### src/rtl/sram_rr_arbiter.sv
// Round-robin arbiter that shares one single-port synchronous SRAM among NUM_REQ requesters.
// Optional atomic lock support is compiled in with `define SRAM_ARB_LOCK_EN.
module sram_rr_arbiter #(
    parameter int NUM_REQ    = 3,
    parameter int DATA_WIDTH = 8,
    parameter int ADDR_WIDTH = 8,
    parameter int LOCK_MAX   = 4
) (
    input  logic                             clk,
    input  logic                             rst_n,
    input  logic [NUM_REQ-1:0]               req,
    input  logic [NUM_REQ-1:0]               req_we,
    input  logic [NUM_REQ-1:0]               req_lock,
    input  logic [NUM_REQ*ADDR_WIDTH-1:0]    req_addr,
    input  logic [NUM_REQ*DATA_WIDTH-1:0]    req_wdata,
    output logic [NUM_REQ-1:0]               gnt,
    output logic [NUM_REQ-1:0]               rvalid,
    output logic [DATA_WIDTH-1:0]            rdata,
    output logic                             sram_cs,
    output logic                             sram_we,
    output logic [ADDR_WIDTH-1:0]            sram_address,
    output logic [DATA_WIDTH-1:0]            sram_data_in,
    input  logic [DATA_WIDTH-1:0]            sram_data_out
);

    localparam int PTR_W = (NUM_REQ > 1) ? $clog2(NUM_REQ) : 1;

    logic [ADDR_WIDTH-1:0] w_addr    [NUM_REQ];
    logic [DATA_WIDTH-1:0] w_wdata   [NUM_REQ];
    logic [PTR_W-1:0]      w_off_idx [NUM_REQ];
    logic [NUM_REQ-1:0]    w_off_req;
    logic [NUM_REQ-1:0]    w_gnt;

    logic [PTR_W-1:0]      r_ptr;
    logic [PTR_W-1:0]      w_rr_idx;
    logic [PTR_W-1:0]      w_win_idx;
    logic [PTR_W-1:0]      w_ptr_next;
    logic                  w_rr_found;
    logic                  w_hold;
    logic                  w_win_valid;
    logic                  w_win_we;

    logic                  r_sram_cs;
    logic                  r_sram_we;
    logic [ADDR_WIDTH-1:0] r_sram_address;
    logic [DATA_WIDTH-1:0] r_sram_data_in;
    logic [NUM_REQ-1:0]    r_rd_pend;
    logic [NUM_REQ-1:0]    r_rvalid;

    genvar gi;
    generate
        for (gi = 0; gi < NUM_REQ; gi++) begin : g_req
            logic [PTR_W:0] w_sum;

            assign w_addr[gi]  = req_addr[gi*ADDR_WIDTH +: ADDR_WIDTH];
            assign w_wdata[gi] = req_wdata[gi*DATA_WIDTH +: DATA_WIDTH];

            // Requester index at scan offset gi from the pointer, wrapped modulo NUM_REQ.
            assign w_sum = {1'b0, r_ptr} + (PTR_W+1)'(gi);
            assign w_off_idx[gi] = (w_sum >= (PTR_W+1)'(NUM_REQ))
                                 ? PTR_W'(w_sum - (PTR_W+1)'(NUM_REQ))
                                 : PTR_W'(w_sum);
            assign w_off_req[gi] = req[w_off_idx[gi]];

            assign w_gnt[gi] = w_win_valid && (w_win_idx == PTR_W'(gi));
        end
    endgenerate

    // Lowest scan offset with an active request wins.
    always_comb begin
        w_rr_found = 1'b0;
        w_rr_idx   = '0;
        for (int k = NUM_REQ - 1; k >= 0; k--) begin
            if (w_off_req[k]) begin
                w_rr_found = 1'b1;
                w_rr_idx   = w_off_idx[k];
            end
        end
    end

`ifdef SRAM_ARB_LOCK_EN
    localparam int CNT_W = $clog2(LOCK_MAX + 1);

    typedef enum logic [0:0] {
        ST_ARB  = 1'b0,
        ST_LOCK = 1'b1
    } state_t;

    state_t           r_state;
    logic [PTR_W-1:0] r_owner;
    logic [CNT_W-1:0] r_count;
    logic             w_lock_start;

    // A locked owner that drops req hands the bus back to normal arbitration at once.
    assign w_hold       = (r_state == ST_LOCK) && req[r_owner];
    assign w_lock_start = w_rr_found && req_lock[w_rr_idx] && (LOCK_MAX > 1);

    always_ff @(posedge clk or negedge rst_n) begin
        if (!rst_n) begin
            r_state <= ST_ARB;
            r_owner <= '0;
            r_count <= '0;
        end else begin
            case (r_state)
                ST_LOCK: begin
                    if (w_hold) begin
                        if (req_lock[r_owner] && ((r_count + 1'b1) < CNT_W'(LOCK_MAX))) begin
                            r_count <= r_count + 1'b1;
                        end else begin
                            r_state <= ST_ARB;
                            r_count <= '0;
                        end
                    end else if (w_lock_start) begin
                        r_owner <= w_rr_idx;
                        r_count <= CNT_W'(1);
                    end else begin
                        r_state <= ST_ARB;
                        r_count <= '0;
                    end
                end
                default: begin
                    if (w_lock_start) begin
                        r_state <= ST_LOCK;
                        r_owner <= w_rr_idx;
                        r_count <= CNT_W'(1);
                    end
                end
            endcase
        end
    end

    assign w_win_idx = w_hold ? r_owner : w_rr_idx;
`else
    logic w_unused_lock;

    assign w_unused_lock = ^req_lock;
    assign w_hold        = 1'b0;
    assign w_win_idx     = w_rr_idx;
`endif

    assign w_win_valid = w_hold || w_rr_found;
    assign w_win_we    = req_we[w_win_idx];
    assign w_ptr_next  = (w_win_idx == PTR_W'(NUM_REQ - 1)) ? '0 : w_win_idx + 1'b1;

    always_ff @(posedge clk or negedge rst_n) begin
        if (!rst_n) begin
            r_ptr <= '0;
        end else if (w_win_valid) begin
            r_ptr <= w_ptr_next;
        end
    end

    // Address and data hold their last value on idle cycles; only cs/we return low.
    always_ff @(posedge clk or negedge rst_n) begin
        if (!rst_n) begin
            r_sram_cs      <= 1'b0;
            r_sram_we      <= 1'b0;
            r_sram_address <= '0;
            r_sram_data_in <= '0;
            r_rd_pend      <= '0;
            r_rvalid       <= '0;
        end else begin
            r_sram_cs <= w_win_valid;
            r_sram_we <= w_win_valid && w_win_we;
            if (w_win_valid) begin
                r_sram_address <= w_addr[w_win_idx];
                r_sram_data_in <= w_wdata[w_win_idx];
            end
            r_rd_pend <= (w_win_valid && !w_win_we) ? w_gnt : '0;
            r_rvalid  <= r_rd_pend;
        end
    end

    assign gnt          = w_gnt;
    assign rvalid       = r_rvalid;
    assign rdata        = sram_data_out;
    assign sram_cs      = r_sram_cs;
    assign sram_we      = r_sram_we;
    assign sram_address = r_sram_address;
    assign sram_data_in = r_sram_data_in;

endmodule

### config.mk
export PLATFORM = asap7
export DESIGN_NAME = sram_rr_arbiter
export DESIGN_NICKNAME = d
export VERILOG_FILES = /design/src/rtl/sram_rr_arbiter.sv
export SDC_FILE = /design/constraint.sdc
export NUM_CORES = 1
export LEC_CHECK = 0
export BUFFER_PORTS_ARGS = -buffer_cell BUFx2_ASAP7_75t_R
export CAP_MARGIN = 10
export CELL_PAD_IN_SITES_DETAIL_PLACEMENT = 1
export CELL_PAD_IN_SITES_GLOBAL_PLACEMENT = 2
export CORE_MARGIN = 1
export CORE_UTILIZATION = 25
export CORNER = BC
export DETAILED_ROUTE_END_ITERATION = 12
export PLACE_DENSITY_LB_ADDON = 0.1
export SETUP_SLACK_MARGIN = 10.0
export SLEW_MARGIN = 30
export SYNTH_ARGS = -nofsm -noshare
export SYNTH_HDL_FRONTEND = slang
export SYNTH_SLANG_ARGS = --single-unit
### constraint.sdc
# times in ps, capacitances in fF
create_clock -name clk -period 190 [get_ports clk]
set_input_delay 9.5 -clock clk [delete_from_list [all_inputs] [get_ports clk]]
set_output_delay 9.5 -clock clk [all_outputs]
set_load 1 [all_outputs]
Yosys cells after proc, flatten, opt, wreduce, memory -nomap -nowiden. Index checks and enable logic that the tools add are counted.

Reduce and logical (&&, ||, !) cells: 7. Bitwise operators: 1. Add/subtract/negate cells: 6. Magnitude comparators: 8. Multiplexer cells: 25. Equality and inequality tests: 2.

Operators by type and width (number): $bmux 8 s2 (2); $mux 8 (4); $mux 2 (7); $lt 2x3->1 const B (4); $bmux 1 s2 (4); $mux 1 (7); $ge 3x2->1 const B (2); $sub 2x2->2 const B (3); $logic_and 1x1->1 (5); $add 2x1->3 const B (1); $add 2x2->3 const B (1); $ge 3x3->1 const B (1); $mux 3 (1); $not 2->3 (1); $add 2x1->2 const B (1); $eq 2x1->1 const B (1); $eq 2x2->1 const B (1); $ge 2x2->1 const B (1); $logic_not 2->1 (1); $logic_not 1->1 (1).

Output and inout bits: 32. Bits in registers: 26.

Logic depth before layout (Yosys ltp). Gate-level depths: netlist (run 1).

Depth after elaboration: 13. Gate-level depth with buffers: 7. Mapped depth without buffers: 6.

Worst setup path before layout (run 1). No wires, ideal clock.

Path type: flip-flop to flip-flop. Start: register r_ptr[1]. End: register r_sram_address[0] (netlist: sram_address[0]). Period minus slack after synthesis: 184.9 ps. Cell stages (with the launch flop): 7. Path slack: 5.1 ps. Data arrival time: 179.6 ps. Data required time: 184.7 ps. Cell sequence: DFFASRHQNx1 > INVx1 > OR3x2 > BUFx6f > OR3x1 > OA211x2 > AO22x2.

Cells in the longest elaborated chain, start to end: 12.

Ends and longest elaborated chain: start: declaration (RTL line 34) `logic [PTR_W-1:0] r_ptr;`; start signal: assignment (RTL line 149) `r_ptr <= w_ptr_next;`; $add 2x2->3 (RTL line 59) `assign w_sum = {1'b0, r_ptr} + (PTR_W+1)'(gi);`; $ge 3x2->1 / $sub 2x2->2 (equally long branches) (RTL line 60, 61); $mux 2 (RTL line 61) `? PTR_W'(w_sum - (PTR_W+1)'(NUM_REQ))`; $bmux 1 s2 (RTL line 63) `assign w_off_req[gi] = req[w_off_idx[gi]];`; $mux 1 (not written as such) (RTL line 63); $mux 2 (3 in a row) (RTL line 74) `if (w_off_req[k]) begin`; $not 2->3 (not written as such) (RTL line 166) `r_sram_address <= w_addr[w_win_idx];`; $bmux 8 s2 (RTL line 166); $mux 8 (not written as such) (2 in a row) (RTL line 166); end signal: assignment (RTL line 166); end: declaration (RTL line 45) `logic [ADDR_WIDTH-1:0] r_sram_address;`.

Several ways; a longest one is shown, not always the timed one. The select of a mux whose other input is x is not followed. A chain may end at the register's enable or synchronous reset.

Final worst setup path (run 1).
Start: register r_ptr[1]. End: output gnt[0].

Cells in the longest elaborated chain, start to end: 10.

Ends and longest elaborated chain: $add 2x2->3 (RTL line 59); $ge 3x2->1 / $sub 2x2->2 (equally long branches) (RTL line 60, 61); $mux 2 (RTL line 61); $bmux 1 s2 (RTL line 63); $mux 1 (not written as such) (RTL line 63); $mux 2 (3 in a row) (RTL line 74); $logic_not 2->1 (RTL line 65) `assign w_gnt[gi] = w_win_valid && (w_win_idx == PTR_W'(gi));`; $logic_and 1x1->1 * (RTL line 65); end: declaration (RTL line 16) `output logic [NUM_REQ-1:0] gnt,`.

Mark *: on every way between the ends. The rest lies on a longest branch, timed or not. The select of a mux whose other input is x is not followed.

==> metrics.yaml, run 1 <==
avgSynthCellArea_um2: 0.1301
startpoint_type: "flop"
yosysWarnings: 1
cts_sinks: 26
grt_pass1_wl_um: 1227
ys_types: 25
tightestPinTransition_ps: 91.89
end_kind: "output pin"
core_um2: 102.0
io_buffers: 79
status: "finished, violations left"
drt_wl_total_um: 818
h-tree-depth: 1
cts.reportedPaths.clkPinSlew_ps: 34
use_m4: 0.02112
min_period_ps: 196.8
critical_path_class: "flop to output pin"
critical_path_required_ps: 181
worstRegToRegCells: 8
min_path_type: "input port to asynchronous set/reset pin"
grt_use_m3: 0.1247
area_delta_synth_final_pct: 46.92
start_util: 0.2578
syn_area_um2: 26.29
startpoint: "r_ptr[1]"
synth_top_area_cell: "DFFASRHQNx1"
global_route.peak_usage_layer: "M2"
dp.cells: 370
pin_count: 99
cts.path.max_buffers: 2
fp.dieH_um: 12.25
finalMaxSlewViolations: 0
via_per_inst: 6.169
num_vias: 2523
setup_slack_ps: -6.754
synth_ff_type: "DFFASRHQNx1"
row_count: 37
gp_congestion: 0.5049
cp.arrival_ps: 187
power_leakage_nw: 19.01
num-nets-final: 404
grt_use_m2: 0.1477
hpwl_um: 601.5
clk_latency_ps: 37
mostFrequentLayoutCells: "105 x BUFx2, 28 x INVx1, 26 x DFFASRHQNx1, 26 x TIEHIx1"
max_freq_mhz: 5083
drtIter0Drc: 54
cap_violations: 0
stdcell_area_um2: 38.62
p_per_area_nw_per_um2: 16550
wire_per_inst_um: 2.000
finalSetupViolCount: 2
antennaDiodeCount: 0
peakVddDrop_mv: 3.556
violations: "negative setup slack"
placed_cell_area_um2: 34.73
relSlewSlack: 0.7128
final_hold_viol_count: 0
instances_no_fill: 409
fin_tns_setup_ps: -7.582
critPathMaxFanout: 4
rsz0062_at_grt: "yes"
synth_top_area_frac: 0.3749
ant_nets: 0
layout-drive-gt1-share: 0.5642
yosysSeqAreaShare: 0.3749
dieWidth_um: 12.25
grt_max_degree: 27
cts_root_buffer: "BUFx2"
r2r-end: "sram_data_in[1]"
grt_pass1_vias: 2458
synth_area_leaders: "DFFASRHQNx1 37%, AO221x1 8.9%, OA211x2 7.1%"
mostFrequentLayoutCell: "BUFx2"
finClkSkew_ps: 3.196
grt-ovfl-total: 0
first_pass_iters: 4
dieArea_um2: 150.2
cts_tree: "built"
ys_ff_latch: 26
worstReg2RegStart: "r_ptr[0]"
fin_crit_sh: 1.036
crit_path_end: "gnt[0]"
cts-buffers-inserted: 3
regToRegSetupSlack_ps: 2
synthArstFlopShare: 1.000
remaining_drc_errors: 0
synthCells: 202
dp_slack_ps: 14.17
grtUsageTotal: 0.06562
-- final cells by class --
cell class	instances	area, um2
Tie cell	26	1.137
Inverter	32	1.487
Sequential cell	26	9.856
Clock buffer	3	0.2187
Timing Repair Buffer	129	10.61
Fill cell	676	63.34
Tap cell	74	2.158
Multi-Input combinational cell	119	13.15
-- timing repair --
item	4_1_cts	5_1_grt
resized for setup	10	8
gates cloned	0	0
pin swaps	6	15
hold buffers	25	0
endpoints found under the setup margin	3	21
hold endpoints to repair	47	0
setup buffers	8	6
-- state kept, by name (all words and copies together), names as in the netlist --
name,cells
rvalid,3
sram_cs,1
sram_we,1
sram_data_in,8
r_rd_pend,3
r_ptr,2
sram_address,8
-- how the worst min path moves through the flow --
stage | to | startpoint | cells past startpoint
after CTS | sram_we | req_we[1] | 4
final | sram_address[3] | rst_n | 3
after detailed placement | rdata[1] | sram_data_out[1] | 0
after global routing | sram_address[3] | req_addr[19] | 3
after global placement | rdata[1] | sram_data_out[1] | 0
after floorplan | r_ptr[0] | rst_n | 0
-- cells in the mapped netlist, types with 3 or more instances --
master	instances
AND2x2	17
AO221x1	16
DFFASRHQNx1	26
BUFx2	20
AO22x2	10
AO22x1	6
INVx1	30
AO21x1	18
OA21x2	3
OA211x2	16
OR3x1	19
-- worst max-delay path: stages (launching register included) --
cell and delay, ps:
DFFASRHQNx1 50, INVx2 12, AO21x2 17, AO21x2 18, INVx2 6, OR3x2 25
INVx1 7, BUFx3 12
-- layer usage --
layer,up-vias,wire length [um]
M7,-,0
M6,0,0
M5,0,54
M4,65,69
M3,146,359
M2,1360,335
M1,952,-
-- through the flow --
stage	util	power, mW	hold WS, ps
floorplan	-	0.4131	-7.404
global placement	0.3406	0.5112	19.02
detailed placement	0.3406	0.5120	19.02
CTS	0.3719	0.6283	0.7929
global route	0.3788	0.6648	0.03772
finish	0.3788	0.6392	0.1213
-- power by group --
group	internal, mW	switching, mW	leakage (nW)
clock	0.0218	0.0650	0.130
combinational	0.184	0.142	15.9
sequential	0.214	0.0120	3.01
total	0.420	0.219	19.0
-- cell families after synthesis --
kind of cell,Yosys count,share of synthesized area
buf+inv,56,0.1287
flops,26,0.3749
other cells,1,0.001664
compound gates,75,0.3472
simple gates,44,0.1475
(Power assumes the default switching activity.)
==> inputs of run 2 (changes only) <==
--- a/config.mk
+++ b/config.mk
@@ -14,7 +14,7 @@
 export CORNER = BC
 export DETAILED_ROUTE_END_ITERATION = 12
 export PLACE_DENSITY_LB_ADDON = 0.1
-export SETUP_SLACK_MARGIN = 10.0
+export SETUP_SLACK_MARGIN = 5.0
 export SLEW_MARGIN = 30
 export SYNTH_ARGS = -nofsm -noshare
 export SYNTH_HDL_FRONTEND = slang
==> run 2 against run 1 <==
  * The run ends with negative hold slack, negative setup slack unresolved
  * Sequential share of layout area increased by 0.41 points
  * Critical path depth unchanged
  * Count of clock-buffer cells in the layout unchanged
  * Worst hold slack got worse by 0.53 ps
  * Power decreased by 2.6%
  * Sequential power about the same
  * Core utilization decreased by 0.60 points
  * Combinational power decreased by 7.4%
  * Fmax increased by 1.4%
  * Largest cell class unchanged
  * Highest routed layer unchanged
==> metrics.yaml, run 2 (same netlist as run 1, synthesis figures left out) <==
status: "finished, violations left"
violations: "negative hold slack, negative setup slack"
ant_nets: 0  # unchanged
start_util: 0.2578  # unchanged
core_um2: 102.0  # unchanged
grt_max_degree: 27  # unchanged
cp.arrival_ps: 185  # -3 ps
fin_crit_sh: 1.022  # -0.01397
via_per_inst: 5.942  # -3.7%
top_layer: "M5"
fp.dieH_um: 12.25  # unchanged
startpoint_type: "flop"
grt-ovfl-total: 0  # unchanged
min_period_ps: 194.1  # -2.654 ps
critPathMostFrequentCell: "BUFx3"
regToRegSetupSlack_ps: -2  # -5 ps
grt_pass1_vias: 2452  # -0.24%
dieArea_um2: 150.2  # unchanged
fill_cells: 681  # +0.74%
peakVddDrop_mv: 4.110  # +16%
p_int_mw: 0.4078  # -2.9%
worstRegToRegCells: 6  # -2
min_path_type: "input port to asynchronous set/reset pin"
hold_ws_ps: -0.4095  # -0.5308 ps
wire_per_inst_um: 1.879  # -6.1%
m3WireLength_um: 367  # +2.2%
critical_path_class: "flop to output pin"
crit_chain: "BUFx3, OAI21x1, AO21x2, INVx2, OR3x1, INVx1, BUFx3"
finalSetupViolCount: 3  # +1
io_buffers: 79  # unchanged
m4_length_um: 64  # -7.2%
hpwl_um: 569.6  # -5.3%
clk_latency_ps: 39  # +2 ps
grtUsageTotal: 0.06191  # -0.003705
area_delta_synth_final_pct: 44.59
drtIter0Drc: 77  # +43%
r2r-end: "sram_address[4]"
final_hold_viol_count: 1  # +1
worstReg2RegStart: "r_ptr[1]"
remaining_drc_errors: 0  # unchanged
num-nets-final: 407  # +0.74%
pwr-share-clk: 0.151  # +0.015
grt_pass1_wl_um: 1170  # -4.6%
pin_count: 99  # unchanged
antennaDiodeCount: 0  # unchanged
switchingPower_mw: 0.2145  # -2.1%
cap_violations: 0  # unchanged
seq_area_um2: 9.856  # unchanged
gp_congestion: 0.5160  # +2.2%
max_freq_mhz: 5152  # +1.4%
critical_path_required_ps: 181  # about the same
tightestPinTransition_ps: 89.30  # -2.594 ps
rsz0062_at_grt: "yes"
cp_slowest_cell: "DFFASRHQNx1"
cts-buffers-inserted: 3  # unchanged
cts_root_buffer: "BUFx2"
finClkSkew_ps: 3.576  # +0.3799 ps
cts_sinks: 26  # unchanged
dieWidth_um: 12.25  # unchanged
num_vias: 2454  # -2.7%
mostFrequentLayoutCells: "112 x BUFx2, 28 x INVx1, 26 x DFFASRHQNx1, 26 x TIEHIx1, 21 x BUFx3"
cts_tree: "built"
row_count: 37  # unchanged
p_total_mw: 0.6223  # -2.6%
cts.reportedPaths.clkPinSlew_ps: 36  # +2 ps
end_kind: "output pin"
relSlewSlack: 0.7209  # +0.008108
setup_slack_ps: -4.099  # +2.654 ps
combPwrFrac: 0.485  # -0.025
drt_wl_total_um: 776  # -5.1%
p_per_area_nw_per_um2: 16370  # -1.1%
fin_util: 0.3728  # -0.006006
cts.path.max_buffers: 2  # unchanged
seqPwrFrac: 0.364  # +0.010
power_leakage_nw: 17.94  # -5.6%
critPathMaxFanout: 4  # unchanged
cp_slowest_stage_delay_ps: 52  # about the same
mostFrequentLayoutCell: "BUFx2"
first_pass_iters: 4  # unchanged
switching_share: 0.3447  # +0.001749
finalMaxSlewViolations: 0  # unchanged
h-tree-depth: 1  # unchanged
wl_m2_um: 297  # -11%
layout-drive-gt1-share: 0.5664  # +0.002193
multiInputGateArea_um2: 13.03  # -0.89%
==> run 2: cell types whose count changed in the layout (fill, tap and decap cells not counted), sizes merged <==
| cell | change |
|---|---|
| INV | +1 |
| BUF | +3 |
==> run 2: routing by layer <==
metal	up-vias	global-route usage
M7	-	0
M6	0	0
M5	0	0.02432
M4	60	0.02299
M3	121	0.1286
M2	1314	0.1255
M1	959	-
==> run 2: repair_timing <==
item	in CTS	in global routing
gates resized for setup	4	3
setup buffers	7	2
setup endpoints to repair	3	19
endpoints found under the hold margin	48	3
hold buffers	29	3
pin swaps	25	17
==> run 2: worst max-delay path, delay by kind of cell, from the launching register on <==
kind,cells,cell delay (ps)
flops,1,52
buf+inv,4,46
compound gates,2,27
simple gates,1,21
==> run 2: worst max-delay path by stage <==
stage | from | endpoint | slack (ps)
finish | r_ptr[1] | gnt[0] | -4
detailed placement | r_ptr[1] | sram_address[4] | 10
global route | r_ptr[1] | gnt[0] | -12
floorplan | r_ptr[1] | sram_address[0] | 5
CTS | r_ptr[1] | gnt[0] | -7
global placement | r_ptr[1] | sram_address[4] | 11
==> run 2: metrics by stage <==
step                      hold WS, ps  setup TNS (ps)  instance area, um2  instances  setup slack (ps)
after floorplan                -7.404               0               27.38        227             5.101
after global placement          19.02               0               34.57        369             11.39
after detailed placement        19.02               0               34.57        369             10.08
after CTS                     0.04683          -9.878               37.65        409            -7.259
after global routing           0.1357          -35.72               38.01        413            -11.88
final                         -0.4095          -7.032               38.01        413            -4.099
==> run 2: power by group through the flow <==
stage / clock network, mW / logic [mW] / registers, mW
CTS: 0.0990 / 0.301 / 0.227
finish: 0.0943 / 0.302 / 0.226
global route: 0.103 / 0.319 / 0.228
global placement: 0 / 0.275 / 0.231
detailed placement: 0 / 0.275 / 0.231
floorplan: 0 / 0.183 / 0.230
==> run 2: area by class of cell <==
cell class,instances,area share
multi-input cells,119,0.3429
repair buffers,132,0.2643
flip-flops and latches,26,0.2593
well taps,74,0.05677
inverters,32,0.03913
tie cells,26,0.02992
clock buffers,3,0.005754
clock inverters,1,0.001918
==> inputs of run 3 (changes only) <==
--- a/config.mk
+++ b/config.mk
@@ -10,7 +10,7 @@
 export CELL_PAD_IN_SITES_DETAIL_PLACEMENT = 1
 export CELL_PAD_IN_SITES_GLOBAL_PLACEMENT = 2
 export CORE_MARGIN = 1
-export CORE_UTILIZATION = 25
+export CORE_UTILIZATION = 26
 export CORNER = BC
 export DETAILED_ROUTE_END_ITERATION = 12
 export PLACE_DENSITY_LB_ADDON = 0.1
==> constraint.sdc (replaced) <==
# times in ps, capacitances in fF
create_clock -name clk -period 190 [get_ports clk]
set_input_delay 38 -clock clk [delete_from_list [all_inputs] [get_ports clk]]
set_output_delay 38 -clock clk [all_outputs]
set_load 1 [all_outputs]
==> run 3 against run 2 <==
  * The flow finishes with violations (negative setup slack)
  * Power down 1.9%
  * Critical path depth unchanged
  * Design area down 5.3%
  * Count of clock-buffer cells in the layout unchanged
  * Clock power down 1%
  * Flip-flop and latch count unchanged
  * Cell count down 7.3%
  * First-iteration DRC count down 18%
==> metrics.yaml, run 3 (same netlist as run 1, synthesis figures left out) <==
drt_wl_total_um: 752  # -3.1%
max_freq_mhz: 4461  # -13%
critical_path.top_delay_family: "flip-flops"
core_um2: 97.10  # -4.8%
crit_chain: "INVx2, AO21x1, AO21x2, INVx2, OR3x1, INVx1, BUFx3"
p_int_mw: 0.3990  # -2.2%
cap_violations: 0  # unchanged
fin_crit_sh: 1.180  # +0.1582
clk_latency_ps: 40  # about the same
cts_tree: "built"
p_total_mw: 0.6104  # -1.9%
ant_nets: 0  # unchanged
dieArea_um2: 145.3  # -3.2%
violations: "negative setup slack"
cp.arrival_ps: 186  # +2 ps
seqPwrFrac: 0.370  # +0.006
critPathMostFrequentCell: "INVx2"
tightestPinTransition_ps: 86.70  # -2.599 ps
power_leakage_nw: 17.01  # -5.2%
fin_tns_setup_ps: -71.15  # -64.12 ps
status: "finished, violations left"
combPwrFrac: 0.477  # -0.008
gp_congestion: 0.5228  # +1.3%
peakVddDrop_mv: 3.324  # -19%
end_kind: "output pin"
instances_no_fill: 383  # -7.3%
grt_max_degree: 27  # unchanged
via_per_inst: 6.232  # +4.9%
final_hold_viol_count: 0  # -1
startpoint_type: "flop"
switching_share: 0.3463  # +0.001632
worstReg2RegStart: "r_ptr[0]"
wire_per_inst_um: 1.963  # +4.5%
finClkSkew_ps: 4.612  # +1.036 ps
io_buffers: 79  # unchanged
grtUsageTotal: 0.06348  # +0.001567
cts.path.max_buffers: 2  # unchanged
dp.cells: 373  # +1.1%
grt_pass1_vias: 2373  # -3.2%
area_delta_synth_final_pct: 36.94
stdcell_area_um2: 36.00  # -5.3%
num_vias: 2387  # -2.7%
remaining_drc_errors: 0  # unchanged
finalSetupViolCount: 3  # unchanged
relSlewSlack: 0.7291  # +0.008122
h-tree-depth: 1  # unchanged
cp.buffers_inverters: 4  # unchanged
cts_sinks: 26  # unchanged
antennaDiodeCount: 0  # unchanged
pwr-share-clk: 0.153  # +0.002
rsz0062_at_grt: "yes"
setup_slack_ps: -34.16  # -30.06 ps
min_period_ps: 224.2  # +30.06 ps
grt-ovfl-total: 0  # unchanged
fill_cells: 641  # -5.9%
mostFrequentLayoutCells: "79 x BUFx2, 28 x INVx1, 26 x DFFASRHQNx1, 26 x TIEHIx1, 25 x BUFx3"
wl_m2_um: 323  # +8.8%
critical_path_required_ps: 152  # -28 ps
grt_pass1_wl_um: 1179  # +0.77%
cp_slowest_stage_delay_ps: 52  # about the same
worstRegToRegCells: 5  # -1
fin_util: 0.3707  # -0.002080
startpoint: "r_ptr[1]"
placed_cell_area_um2: 35.06  # +1.4%
critPathMaxFanout: 5  # +1
cts.reportedPaths.clkPinSlew_ps: 36  # about the same
m3WireLength_um: 321  # -13%
fp.dieH_um: 12.06  # -1.6%
critical_path_class: "flop to output pin"
cp_slowest_cell: "DFFASRHQNx1"
min_path_type: "input port to flop"
p_per_area_nw_per_um2: 16960  # +3.6%
num-nets-final: 379  # -6.9%
pin_count: 99  # unchanged
drtIter0Drc: 63  # -18%
dieWidth_um: 12.06  # -1.6%
hp-start: "req_we[0]"
row_count: 36  # -2.7%
cts-buffers-inserted: 3  # unchanged
finalMaxSlewViolations: 0  # unchanged
mostFrequentLayoutCell: "BUFx2"
first_pass_iters: 3  # -1
cts_root_buffer: "BUFx2"
layout-drive-gt1-share: 0.5209  # -0.04547
m4_length_um: 51  # -20%
hpwl_um: 563  # -1.2%
min_path_cells: 2
crit_cells: 7  # unchanged
start_util: 0.2707  # +0.01289
switchingPower_mw: 0.2114  # -1.5%
[run 3: cell count changes in the layout (fill, tap and decap cells not counted)]
cell,delta
BUFx2,-33
BUFx3,+4
AO21x1,+1
AO21x2,-1
BUFx4f,-1
BUFx6f,+1
OR3x1,+1
[run 3: metal layers]
metal,vias to the layer above,share of wire,GRT usage
M7,-,0,0
M6,0,0,0.0004303
M5,2,0.076,0.03535
M4,59,0.068,0.02064
M3,114,0.43,0.1132
M2,1307,0.43,0.1440
M1,905,-,-
[run 3: final timing paths]
kind | end | slack [ps]
min reg2reg | rvalid[1] | 31
max in group asynchronous | sram_data_in[2] | 162
max reg2reg | sram_data_in[3] | 9
max | gnt[0] | -34
min | r_rd_pend[0] | 4
min in group asynchronous | sram_address[3] | 5
[run 3: per-stage QoR]
step                hold WS, ps  setup WS (ps)
global route              1.988         -42.63
global placement          30.90          4.216
floorplan                 21.10         -1.301
CTS                       3.660         -35.89
finish                    4.181         -34.16
detailed placement        31.33          3.288
[run 3: layout make-up]
cell class | count | area (um2) | area share
clock buffers | 3 | 0.2187 | 0.006075
clock inverters | 1 | 0.07290 | 0.002025
inverters | 32 | 1.487 | 0.04131
multi-input cells | 120 | 13.11 | 0.3641
flip-flops and latches | 26 | 9.856 | 0.2738
well taps | 72 | 2.100 | 0.05832
tie cells | 26 | 1.137 | 0.03159
repair buffers | 103 | 8.019 | 0.2228
[run 3: power by group through the flow]
stage,combinational [mW],sequential (mW),clock (mW)
2_1_floorplan,0.183,0.230,0
3_3_place_gp,0.280,0.232,0
3_5_place_dp,0.281,0.232,0
4_1_cts,0.294,0.226,0.0951
5_1_grt,0.310,0.228,0.0997
6_report,0.291,0.226,0.0932
[run 3: timing repair]
item / in CTS / in global routing
cloned: 0 / 1
setup buffers: 5 / 2
setup endpoints to repair: 3 / 19
resized for setup: 5 / 2
hold buffers: 0 / 0
pin swaps: 17 / 12
endpoints found under the hold margin: 0 / 0
